## config.mk

```make
export PLATFORM = asap7
export DESIGN_NAME = mem_loader
export DESIGN_NICKNAME = d
export VERILOG_FILES = /design/src/rtl/matrix_pkg.sv /design/src/rtl/mem_loader.sv
export SDC_FILE = /design/constraint.sdc
export NUM_CORES = 1
export LEC_CHECK = 0
export ABC_AREA = 1
export BUFFER_PORTS_ARGS = -buffer_cell BUFx2_ASAP7_75t_R
export CORE_UTILIZATION = 54
export CORNER = BC
export CTS_CLUSTER_DIAMETER = 40
export DETAILED_ROUTE_END_ITERATION = 10
export PLACE_DENSITY = 0.78
export REMOVE_ABC_BUFFERS = 1
export SETUP_SLACK_MARGIN = 30.0
export SKIP_CTS_REPAIR_TIMING = 1
export SYNTH_ARGS = -nofsm -noshare
export SYNTH_HDL_FRONTEND = slang
export SYNTH_SLANG_ARGS = --single-unit
export TNS_END_PERCENT = 10
```

## constraint.sdc

```tcl
# times in ps, capacitances in fF
create_clock -name clk -period 185 [get_ports clk]
set_input_delay 55.5 -clock clk [delete_from_list [all_inputs] [get_ports clk]]
set_output_delay 55.5 -clock clk [all_outputs]
set_load 3 [all_outputs]
```

## src/rtl/matrix_pkg.sv

```systemverilog
// Shared definitions for the matrix Memory block and its byte-stream loader.
package matrix_pkg;

   localparam int         DEF_ADDR_SIZE = 10;
   localparam int         DEF_WORD_SIZE = 16;
   localparam logic [7:0] DEF_SYNC_BYTE = 8'hA5;

   typedef enum logic [2:0] {
      ST_IDLE   = 3'd0,
      ST_ADDR_L = 3'd1,
      ST_ADDR_H = 3'd2,
      ST_LEN_L  = 3'd3,
      ST_LEN_H  = 3'd4,
      ST_DATA_L = 3'd5,
      ST_DATA_H = 3'd6,
      ST_DONE   = 3'd7
   } loader_state_t;

endpackage

```

## src/rtl/mem_loader.sv

```systemverilog
// Parses framed write commands from the MCU byte stream and issues one
// sequential little-endian word write per data word into Memory.
module mem_loader
   import matrix_pkg::*;
#(
   parameter int         ADDR_SIZE = DEF_ADDR_SIZE,
   parameter int         WORD_SIZE = DEF_WORD_SIZE,
   parameter logic [7:0] SYNC_BYTE = DEF_SYNC_BYTE
) (
   input  logic                 clk,
   input  logic                 rst,
   input  logic                 in_valid,
   output logic                 in_ready,
   input  logic [7:0]           in_data,
   input  logic                 abort,
   output logic [ADDR_SIZE-1:0] w_addr,
   output logic                 w_en,
   output logic [WORD_SIZE-1:0] w_data,
   output logic                 busy,
   output logic                 done,
   output logic                 sync_err
);

   loader_state_t        state_r;
   loader_state_t        state_next_s;
   logic [ADDR_SIZE-1:0] addr_r;
   logic [15:0]          remain_r;
   logic [7:0]           low_r;
   logic                 accept_s;

   // State register
   always_ff @(posedge clk or posedge rst) begin
      if (rst) begin
         state_r <= ST_IDLE;
      end else begin
         state_r <= state_next_s;
      end
   end

   // Next-state logic; abort and DONE advance without a byte
   always_comb begin
      state_next_s = state_r;
      if (abort) begin
         state_next_s = ST_IDLE;
      end else if (state_r == ST_DONE) begin
         state_next_s = ST_IDLE;
      end else if (accept_s) begin
         case (state_r)
            ST_IDLE:   state_next_s = (in_data == SYNC_BYTE) ? ST_ADDR_L : ST_IDLE;
            ST_ADDR_L: state_next_s = ST_ADDR_H;
            ST_ADDR_H: state_next_s = ST_LEN_L;
            ST_LEN_L:  state_next_s = ST_LEN_H;
            ST_LEN_H:  state_next_s = ({in_data, low_r} == 16'd0) ? ST_DONE : ST_DATA_L;
            ST_DATA_L: state_next_s = ST_DATA_H;
            ST_DATA_H: state_next_s = (remain_r == 16'd1) ? ST_DONE : ST_DATA_L;
            default:   state_next_s = ST_IDLE;
         endcase
      end else begin
         state_next_s = state_r;
      end
   end

   // Handshake and status outputs decoded from the state register
   always_comb begin
      in_ready = !abort && (state_r != ST_DONE);
      accept_s = in_valid && in_ready;
      busy     = (state_r != ST_IDLE);
      done     = (state_r == ST_DONE);
   end

   // Field capture, word assembly and registered write port
   always_ff @(posedge clk or posedge rst) begin
      if (rst) begin
         addr_r   <= '0;
         remain_r <= 16'd0;
         low_r    <= 8'd0;
         w_addr   <= '0;
         w_data   <= '0;
         w_en     <= 1'b0;
         sync_err <= 1'b0;
      end else begin
         w_en     <= 1'b0;
         sync_err <= 1'b0;
         if (abort) begin
            low_r <= 8'd0;
         end else if (accept_s) begin
            case (state_r)
               ST_IDLE:   sync_err <= (in_data != SYNC_BYTE);
               ST_ADDR_L: low_r    <= in_data;
               ST_ADDR_H: addr_r   <= ADDR_SIZE'({in_data, low_r});
               ST_LEN_L:  low_r    <= in_data;
               ST_LEN_H:  remain_r <= {in_data, low_r};
               ST_DATA_L: low_r    <= in_data;
               ST_DATA_H: begin
                  w_addr   <= addr_r;
                  w_data   <= WORD_SIZE'({in_data, low_r});
                  w_en     <= 1'b1;
                  addr_r   <= addr_r + ADDR_SIZE'(1);
                  remain_r <= remain_r - 16'd1;
               end
               default:   low_r <= low_r;
            endcase
         end else begin
            low_r <= low_r;
         end
      end
   end

endmodule

```

==> results of run 1 <==
## state kept, by name, summed over array words and instances, names as in the netlist
name,flops
remain_r,16
w_data,16
addr_r,10
w_addr,10
low_r,8
state_r,3
sync_err,1
w_en,1
## power by group through the flow
| stage | Sequential (mW) | Combinational, mW | Clock (mW) |
|---|---|---|---|
| final | 0.439 | 0.257 | 0.383 |
| after global routing | 0.441 | 0.269 | 0.404 |
| after CTS | 0.439 | 0.252 | 0.385 |
| after detailed placement | 0.451 | 0.251 | 0 |
| after global placement | 0.450 | 0.249 | 0 |
| after floorplan | 0.463 | 0.180 | 0 |
## worst max-delay path by stage
stage	cells past startpoint	start	endpoint
6_report	6	state_r[2]$_DFFE_PP0P_	in_ready
3_5_place_dp	7	in_valid	remain_r[4]$_DFFE_PP0P_
2_1_floorplan	6	state_r[2]$_DFFE_PP0P_	addr_r[0]$_DFFE_PP0P_
3_3_place_gp	7	in_valid	remain_r[4]$_DFFE_PP0P_
4_1_cts	6	state_r[2]$_DFFE_PP0P_	in_ready
5_1_grt	6	state_r[2]$_DFFE_PP0P_	in_ready
## cell usage in the layout (no fill, tap or decap), types with 2 or more instances in the layout
master,count
NAND3x1,4
INVx3,2
BUFx8,3
BUFx3,71
OAI21x1,13
AOI22x1,4
AO22x1,2
AOI21x1,12
BUFx6f,16
NOR2x1,71
BUFx2,22
NOR2x2,2
INVx1,67
NAND2x1,24
INVx2,3
NAND2x2,4
XOR2x2,2
OR4x1,4
INVx4,2
TIEHIx1,65
AO21x1,50
AND4x1,5
DFFASRHQNx1,65
NOR3x1,4
AND2x2,11
AND3x1,6
OAI22x1,11
OA21x2,12
## critical path: stages, from the launching register on
cell and delay, ps:
DFFASRHQNx1 50, BUFx3 20, NOR2x1 9, AND2x4 16, NOR2x2 8, BUFx6f 14
BUFx6f 12
## cell type report
cell class                      instances  area share (%)
Sequential cell                        65            35.8
Tap cell                               72            3.05
Clock buffer                           13            2.05
Tie cell                               65            4.13
Clock inverter                          3           0.360
Multi-Input combinational cell        248            36.3
Inverter                               71            4.61
Timing Repair Buffer                  100            13.8
## stage by stage
stage | instances | hold slack (ps) | setup WS (ps) | setup TNS (ps)
3_3_place_gp | 615 | 38.0 | -3.32 | -18.7
6_report | 637 | 15.4 | -46.5 | -1023
5_1_grt | 637 | 11.0 | -52.0 | -1278
4_1_cts | 631 | 14.1 | -55.0 | -372
3_5_place_dp | 615 | 38.2 | -5.73 | -105
2_1_floorplan | 449 | 36.5 | -161 | -6736
## per-layer routing
layer	wire length, um	up-vias	share of wire (%)	track usage [%]
M7	0	-	0	0
M6	0	0	0	0
M5	19	0	1.8	2.22
M4	100	28	9.6	2.42
M3	538	216	51	18.2
M2	386	2159	37	20.6
M1	-	1532	-	-
## logic make-up (layout without fill, tap and decap cells)
| group | after synthesis | count (layout) |
|---|---|---|
| AOI/OAI and AO/OA | 107 | 107 |
| xor gates and xnor gates | 3 | 3 |
| buffers and inverters | 88 | 187 |
| DFF | 65 | 65 |
| other | 1 | 65 |
| and+or+nand+nor | 138 | 138 |
==> impl_metrics.tcl, run 1 <==
set metrics [dict create \
    status "finished, violations left" \
    failing_checks "negative setup slack" \
    globalRouteOverflowTotal 0 \
    ioPinCount 43 \
    postSynth.asyncResetShare_pct 100 \
    multiInputGateArea_sq_um 25.0 \
    yosys_register_bits 65 \
    io_buffers 42 \
    capturing_point_of_the_worst_reg2reg_path "addr_r[4]$_DFFE_PP0P_" \
    synth_comb_area_leader "simple AND/OR/NAND/NOR gates" \
    p_clk_share_pct 35.5 \
    path_class "flop to output port" \
    dieWidth_um 12.0 \
    antenna_cells_inserted 0 \
    ant_nets 0 \
    period_minus_slack_ps 231 \
    cts_inserted_buffers 9 \
    yosys.cell_count.top_type "NOR2x1" \
    hold_viol 0 \
    final_design_area_no_fill_sq_um 68.9 \
    cts_tree "done" \
    total_die_area_sq_um 145 \
    final_core_util_pct 71.0 \
    globalRouteTotalUtil_pct 8.87 \
    drv_cap 0 \
    hold_path.class "input port to asynchronous set/reset pin" \
    internal_power_uw 696 \
    power.share.combinational_pct 23.8 \
    final_layout_size_suffix_gt1_share_pct 27.6 \
    end_kind "output port" \
    design.final.nets 572 \
    timing.fmax_ghz 4.32 \
    clkSlewWorstSetupHoldPaths_ps 26 \
    core_sq_um 97.1 \
    grt_pass1_vias 3663 \
    max_transition_margin_pct 83.2 \
    clk_root_buffer_cell "BUFx2" \
    fin_skew_ps 4.32 \
    crit_path_start_kind "flop" \
    ff2ff_path_depth 11 \
    yosysWarnings 1 \
    worstPathArrival_ps 176 \
    yosys_most_used_dff "DFFASRHQNx1" \
    synth.yosys.seq_area_share_pct 45.3 \
    drc 0 \
    cts.htree.levels 3 \
    worst-path-max-fanout 4 \
    route.final.wire_length_um 1050 \
    synthXorXnorAreaFrac_pct 0.885 \
    synth_simple_gate_area_share_pct 24.2 \
    place_hpwl_um 825 \
    syn_area_sq_um 54.4 \
    synth-adder-area-share_pct 0 \
    cell_area_placed_sq_um 66.0 \
    floorplan.rows 36 \
    vias 3935 \
    initial_utilization_pct 56.0 \
    netlist_cell_types 31 \
    leakagePower_nw 39.9 \
    tightestPinTransition_ps 53.8 \
    clockBufferDepth 2 \
    grt_start_max_net_pins 27 \
    dr.pass1.iters 4 \
    synth_top_cell_by_area "DFFASRHQNx1" \
    final.fill_count 493 \
    report.power.total_mw 1.08 \
    switchingPower_uw 382 \
    worst_r2r_startpoint "state_r[2]$_DFFE_PP0P_" \
    timing.final.crit_share_pct 125 \
    die_height_um 12.0 \
    synth.cells.most_frequent "72 x NOR2x1, 69 x INVx1, 65 x DFFASRHQNx1" \
    synth_top_area_share_pct 45.3 \
    syn_to_final_growth_pct 26.8 \
    report.final.setup_viol 49 \
    detailedRoute.firstIterationViolations 67 \
    synth_compound_area_share_pct 20.8 \
    postLayoutSetupSlackWorst_ps -46.5 \
    power.share.sequential_pct 40.7 \
    timing_max_transition_violations_final 0 \
    setup_slack_of_the_most_critical_reg_to_reg_path_ps -24 \
    vdd_drop_max_mv 5.88 \
    syn_inst 402 \
    synth.top_cells.by_area "DFFASRHQNx1 45%, NOR2x1 12%, AO21x1 8.2%" \
    worst_ep_required_time_ps 130 \
    clk_latency_ps 46 \
    unrepaired_setup_endpoints_after_global_routing "true" \
    clkSinkCount 65 \
    p_per_area_nw_per_um2 15700 \
    wire_per_inst_um 1.64 \
    gp_congestion 0.563 \
    post_drt_via_cell_ratio 6.18 \
    grt_first_pass_wirelength_um 1700 \
    post_synth.cell_area_avg_sq_um 0.135 \
    netSwitchingFraction_pct 35.4 \
    seqCellArea_sq_um 24.6 \
]
Note: power is estimated with default switching activity, not from simulation.
==> run 2, diff against run 1 <==
--- a/config.mk
+++ b/config.mk
@@ -7,6 +7,7 @@
 export LEC_CHECK = 0
 export ABC_AREA = 1
 export BUFFER_PORTS_ARGS = -buffer_cell BUFx2_ASAP7_75t_R
+export CORE_ASPECT_RATIO = 0.6
 export CORE_UTILIZATION = 54
 export CORNER = BC
 export CTS_CLUSTER_DIAMETER = 40
==> impl_metrics.tcl, run 2 (synthesis gave the netlist of run 1 again) <==
set metrics [dict create \
    status "finished, violations left" \
    failing_checks "negative setup slack" \
    globalRouteOverflowTotal 0 \
    gp_congestion 0.596 \
    cell_area_placed_sq_um 65.6 \
    clk_root_buffer_cell "BUFx4" \
    grt_pass1_vias 3721 \
    max_transition_margin_pct 82.9 \
    timing.fmax_ghz 4.42 \
    die_height_um 9.77 \
    clkSinkCount 65 \
    detailedRoute.firstIterationViolations 72 \
    worstPathArrival_ps 171 \
    end_kind "output port" \
    antenna_cells_inserted 0 \
    mostFrequentLayoutCell "NOR2x1" \
    largestRegisters "remain_r: 16 flops, w_data: 16 flops" \
    p_per_area_nw_per_um2 16200 \
    wl_m4_um 171 \
    timing_max_transition_violations_final 0 \
    final_layout_size_suffix_gt1_share_pct 29.2 \
    hold_viol 0 \
    cts.htree.levels 3 \
    dr.pass1.iters 4 \
    globalRouteTotalUtil_pct 9.90 \
    floorplan.rows 28 \
    timing.final.crit_share_pct 122 \
    cell_count_final_fillers_out 625 \
    grt_start_max_net_pins 23 \
    path_class "flop to output port" \
    ant_nets 0 \
    cts_inserted_buffers 9 \
    fin_skew_ps 2.91 \
    hold_path.class "input port to asynchronous set/reset pin" \
    post-place-cells 601 \
    drv_cap 0 \
    worst-path-max-fanout 2 \
    clkSlewWorstSetupHoldPaths_ps 17 \
    wirelength_m2_um 456 \
    ioPinCount 43 \
    clockBufferDepth 2 \
    cts_tree "done" \
    final_design_area_no_fill_sq_um 69.7 \
    hold-worst-slack_ps 17.3 \
    total_die_area_sq_um 146 \
    tightestPinTransition_ps 54.6 \
    grt_first_pass_wirelength_um 1850 \
    wire_per_inst_um 1.90 \
    final.fill_count 516 \
    place_hpwl_um 879 \
    worst_ep_required_time_ps 130 \
    unrepaired_setup_endpoints_after_global_routing "true" \
    final_core_util_pct 71.4 \
    wl_m3_um 539 \
    leakagePower_nw 42.0 \
    report.final.setup_viol 48 \
    report.power.total_mw 1.13 \
    final_cell_mix "70 x NOR2x1, 65 x DFFASRHQNx1, 65 x TIEHIx1, 63 x INVx1, 62 x BUFx3" \
    dieWidth_um 15.0 \
    initial_utilization_pct 55.7 \
    clk_latency_ps 47 \
    route.final.wire_length_um 1190 \
    io_buffers 42 \
    period_minus_slack_ps 226 \
    crit_path_start_kind "flop" \
    core_sq_um 97.6 \
    syn_to_final_growth_pct 28.2 \
    vdd_drop_max_mv 4.62 \
    postLayoutSetupSlackWorst_ps -41.1 \
    dpl_worst_slack_ps -4.07 \
    design.final.nets 576 \
    post_drt_via_cell_ratio 6.56 \
    vias 4103 \
    drc 0 \
    timing.setup.tns_ps -1052 \
]
-- run 2: critical path: stages (launching register included) --
cell	delay (ps)
DFFASRHQNx1	46
BUFx3	19
NOR2x1	8
AND2x4	15
NOR2x2	8
BUFx6f	13
BUFx6f	12
-- run 2: area by class of cell --
type / count / area, sq um / area share [%]
Tap cell: 56 / 1.63 / 2.34
Clock buffer: 13 / 1.63 / 2.34
Timing Repair Buffer: 104 / 10.1 / 14.6
Tie cell: 65 / 2.84 / 4.08
Inverter: 71 / 3.24 / 4.64
Sequential cell: 65 / 24.6 / 35.3
Multi-Input combinational cell: 248 / 25.3 / 36.3
Clock inverter: 3 / 0.248 / 0.356
-- run 2: path summary, 6_finish.rpt --
path / start / end / slack (ps) / cells after the start
worst min-delay path: rst / w_en$_DFF_PP0_ / 17 / 2
max in group asynchronous: rst / low_r[0]$_DFFE_PP0P_ / 120 / 3
worst min register to register: remain_r[5]$_DFFE_PP0P_ / remain_r[5]$_DFFE_PP0P_ / 39 / 1
worst max-delay path: state_r[1]$_DFFE_PP0P_ / in_ready / -41 / 6
worst max register to register: state_r[1]$_DFFE_PP0P_ / w_addr[5]$_DFFE_PP0P_ / -33 / 12
min in group clk: in_data[5] / remain_r[13]$_DFFE_PP0P_ / 24 / 3
-- run 2: metal layers --
| layer | part of all wire [%] | vias to the layer above | track usage [%] |
|---|---|---|---|
| M5 | 1.6 | 0 | 2.07 |
| M1 | - | 1540 | - |
| M4 | 14 | 25 | 5.08 |
| M2 | 38 | 2260 | 23.8 |
| M3 | 45 | 278 | 17.9 |
| M6 | 0 | 0 | 0 |
| M7 | 0 | - | 0 |
-- run 2: power by group --
part	leakage, nW	total, mW	switching [mW]	internal (mW)
logic	33.5	0.253	0.141	0.113
registers	7.01	0.449	0.0471	0.401
clock network	1.52	0.429	0.200	0.228
total	42.0	1.13	0.388	0.742
==> run 3, diff against run 2 <==
--- a/config.mk
+++ b/config.mk
@@ -7,12 +7,14 @@
 export LEC_CHECK = 0
 export ABC_AREA = 1
 export BUFFER_PORTS_ARGS = -buffer_cell BUFx2_ASAP7_75t_R
+export CELL_PAD_IN_SITES_DETAIL_PLACEMENT = 1
+export CELL_PAD_IN_SITES_GLOBAL_PLACEMENT = 1
 export CORE_ASPECT_RATIO = 0.6
-export CORE_UTILIZATION = 54
+export CORE_UTILIZATION = 43
 export CORNER = BC
 export CTS_CLUSTER_DIAMETER = 40
 export DETAILED_ROUTE_END_ITERATION = 10
-export PLACE_DENSITY = 0.78
+export PLACE_DENSITY = 0.77
 export REMOVE_ABC_BUFFERS = 1
 export SETUP_SLACK_MARGIN = 30.0
 export SKIP_CTS_REPAIR_TIMING = 1
==> impl_metrics.tcl, run 3 (synthesis gave the netlist of run 1 again) <==
set metrics [dict create \
    power.share.combinational_pct 23.9 \
    mostFrequentLayoutCell "BUFx3" \
    vias 4098 \
    globalRouteOverflowTotal 0 \
    core_sq_um 121 \
    final.fill_count 929 \
    final_design_area_no_fill_sq_um 71.3 \
    cts.htree.levels 3 \
    timing.setup.tns_ps -1228 \
    crit_path_cell_trace "INVx2 -> AND2x4 -> NOR2x2 -> BUFx6f -> BUFx6f" \
    p_clk_share_pct 36.1 \
    tightestPinTransition_ps 56.8 \
    worst_ep_required_time_ps 130 \
    grt_start_max_net_pins 21 \
    failing_checks "negative setup slack" \
    leakagePower_nw 44.2 \
    netSwitchingFraction_pct 37.1 \
    unrepaired_setup_endpoints_after_global_routing "true" \
    clk_latency_ps 48 \
    initial_utilization_pct 44.9 \
    status "finished, violations left" \
    vdd_drop_max_mv 3.78 \
    largestRegisters "remain_r: 16 flops, w_data: 16 flops" \
    power.share.sequential_pct 40.0 \
    clkSinkCount 65 \
    fin_skew_ps 3.55 \
    cell_area_placed_sq_um 65.7 \
    cts_tree "done" \
    seqCellArea_sq_um 24.6 \
    route.final.wire_length_um 1340 \
    report.power.total_mw 1.10 \
    clockBufferDepth 2 \
    final_cell_mix "83 x BUFx3, 68 x NOR2x1, 66 x INVx1, 65 x DFFASRHQNx1, 65 x TIEHIx1" \
    worst-path-max-fanout 6 \
    internal_power_uw 693 \
    dieWidth_um 16.5 \
    post_drt_via_cell_ratio 6.34 \
    place_hpwl_um 994 \
    grt_first_pass_wirelength_um 2000 \
    post-place-cells 607 \
    hold_viol 0 \
    cp_common_cell "BUFx6f" \
    use_m2_pct 23.4 \
    wire_per_inst_um 2.07 \
    critical_path_buf_inv_count 3 \
    io_buffers 42 \
    clkSlewWorstSetupHoldPaths_ps 19 \
    dr.pass1.iters 4 \
    multiInputGateArea_sq_um 25.3 \
    p_per_area_nw_per_um2 15500 \
    m3_track_utilization_from_global_routing_pct 16.8 \
    ioPinCount 43 \
    end_kind "output port" \
    timing.final.crit_share_pct 126 \
    die_height_um 10.7 \
    ant_nets 0 \
    hold_path.class "input port to asynchronous set/reset pin" \
    period_minus_slack_ps 232 \
    timing_max_transition_violations_final 0 \
    crit_family "flip-flops" \
    path_class "flop to output port" \
    final_layout_size_suffix_gt1_share_pct 30.8 \
    cp_slowest_stage_delay_ps 55 \
    crit_path_start_kind "flop" \
    antenna_cells_inserted 0 \
    floorplan.rows 31 \
    detailedRoute.firstIterationViolations 78 \
    gp_congestion 0.595 \
    switchingPower_uw 408 \
    worstPathArrival_ps 177 \
    cell_count_final_fillers_out 646 \
    m4_usage_pct 3.58 \
    globalRouteTotalUtil_pct 9.27 \
    design.final.nets 591 \
    cts_inserted_buffers 9 \
    postLayoutSetupSlackWorst_ps -47.3 \
    worst_path_max_delay_cell "DFFASRHQNx1" \
    drv_cap 0 \
    most_used_routing_layer "M2" \
    max_transition_margin_pct 82.3 \
    drc 0 \
    grt_pass1_vias 3864 \
    syn_to_final_growth_pct 31.2 \
    clk_root_buffer_cell "BUFx4" \
    timing.fmax_ghz 4.30 \
    report.final.setup_viol 60 \
    total_die_area_sq_um 177 \
]
[run 3: cell count changes in the layout (fill, tap and decap cells not counted), sizes merged]
cell / change
INV: +2
BUF: +13
[run 3: path summary, 6_finish.rpt]
kind / startpoint / to / slack (ps) / cells past startpoint
max: state_r[0]$_DFFE_PP0P_ / in_ready / -47 / 5
min: rst / w_data[2]$_DFFE_PP0P_ / 17 / 2
max reg2reg: state_r[0]$_DFFE_PP0P_ / w_data[6]$_DFFE_PP0P_ / -32 / 11
min reg2reg: remain_r[5]$_DFFE_PP0P_ / remain_r[5]$_DFFE_PP0P_ / 39 / 1
max in group asynchronous: rst / remain_r[8]$_DFFE_PP0P_ / 115 / 3
min in group clk: in_data[6] / remain_r[14]$_DFFE_PP0P_ / 23 / 3
[run 3: final cells by class]
cell class | count | area share [%]
clock buffers | 11 | 1.72
clock inverters | 5 | 0.654
inverters | 71 | 4.50
multi-input cells | 248 | 35.5
flip-flops and latches | 65 | 34.6
well taps | 62 | 2.54
tie cells | 65 | 3.99
repair buffers | 119 | 16.6
[run 3: stage by stage]
| stage | worst slack [ps] | util [%] | hold WS [ps] |
|---|---|---|---|
| floorplan | -161 | - | 36.5 |
| global placement | -5.40 | 54.3 | 38.3 |
| detailed placement | -8.01 | 54.3 | 37.7 |
| CTS | -55.9 | 55.7 | 16.7 |
| global route | -51.9 | 58.9 | 15.7 |
| finish | -47.3 | 58.9 | 16.8 |
[run 3: power by group through the flow]
stage / combinational, mW / clock [mW] / sequential [mW]
after floorplan: 0.180 / 0 / 0.463
after global placement: 0.252 / 0 / 0.451
after detailed placement: 0.257 / 0 / 0.451
after CTS: 0.258 / 0.403 / 0.441
after global routing: 0.276 / 0.416 / 0.444
final: 0.263 / 0.398 / 0.441
[run 3: metal layers]
metal / routed length, um / vias up
M1: - / 1570
M2: 552 / 2261
M3: 612 / 236
M4: 150 / 31
M5: 23 / 0
M6: 0 / 0
M7: 0 / -
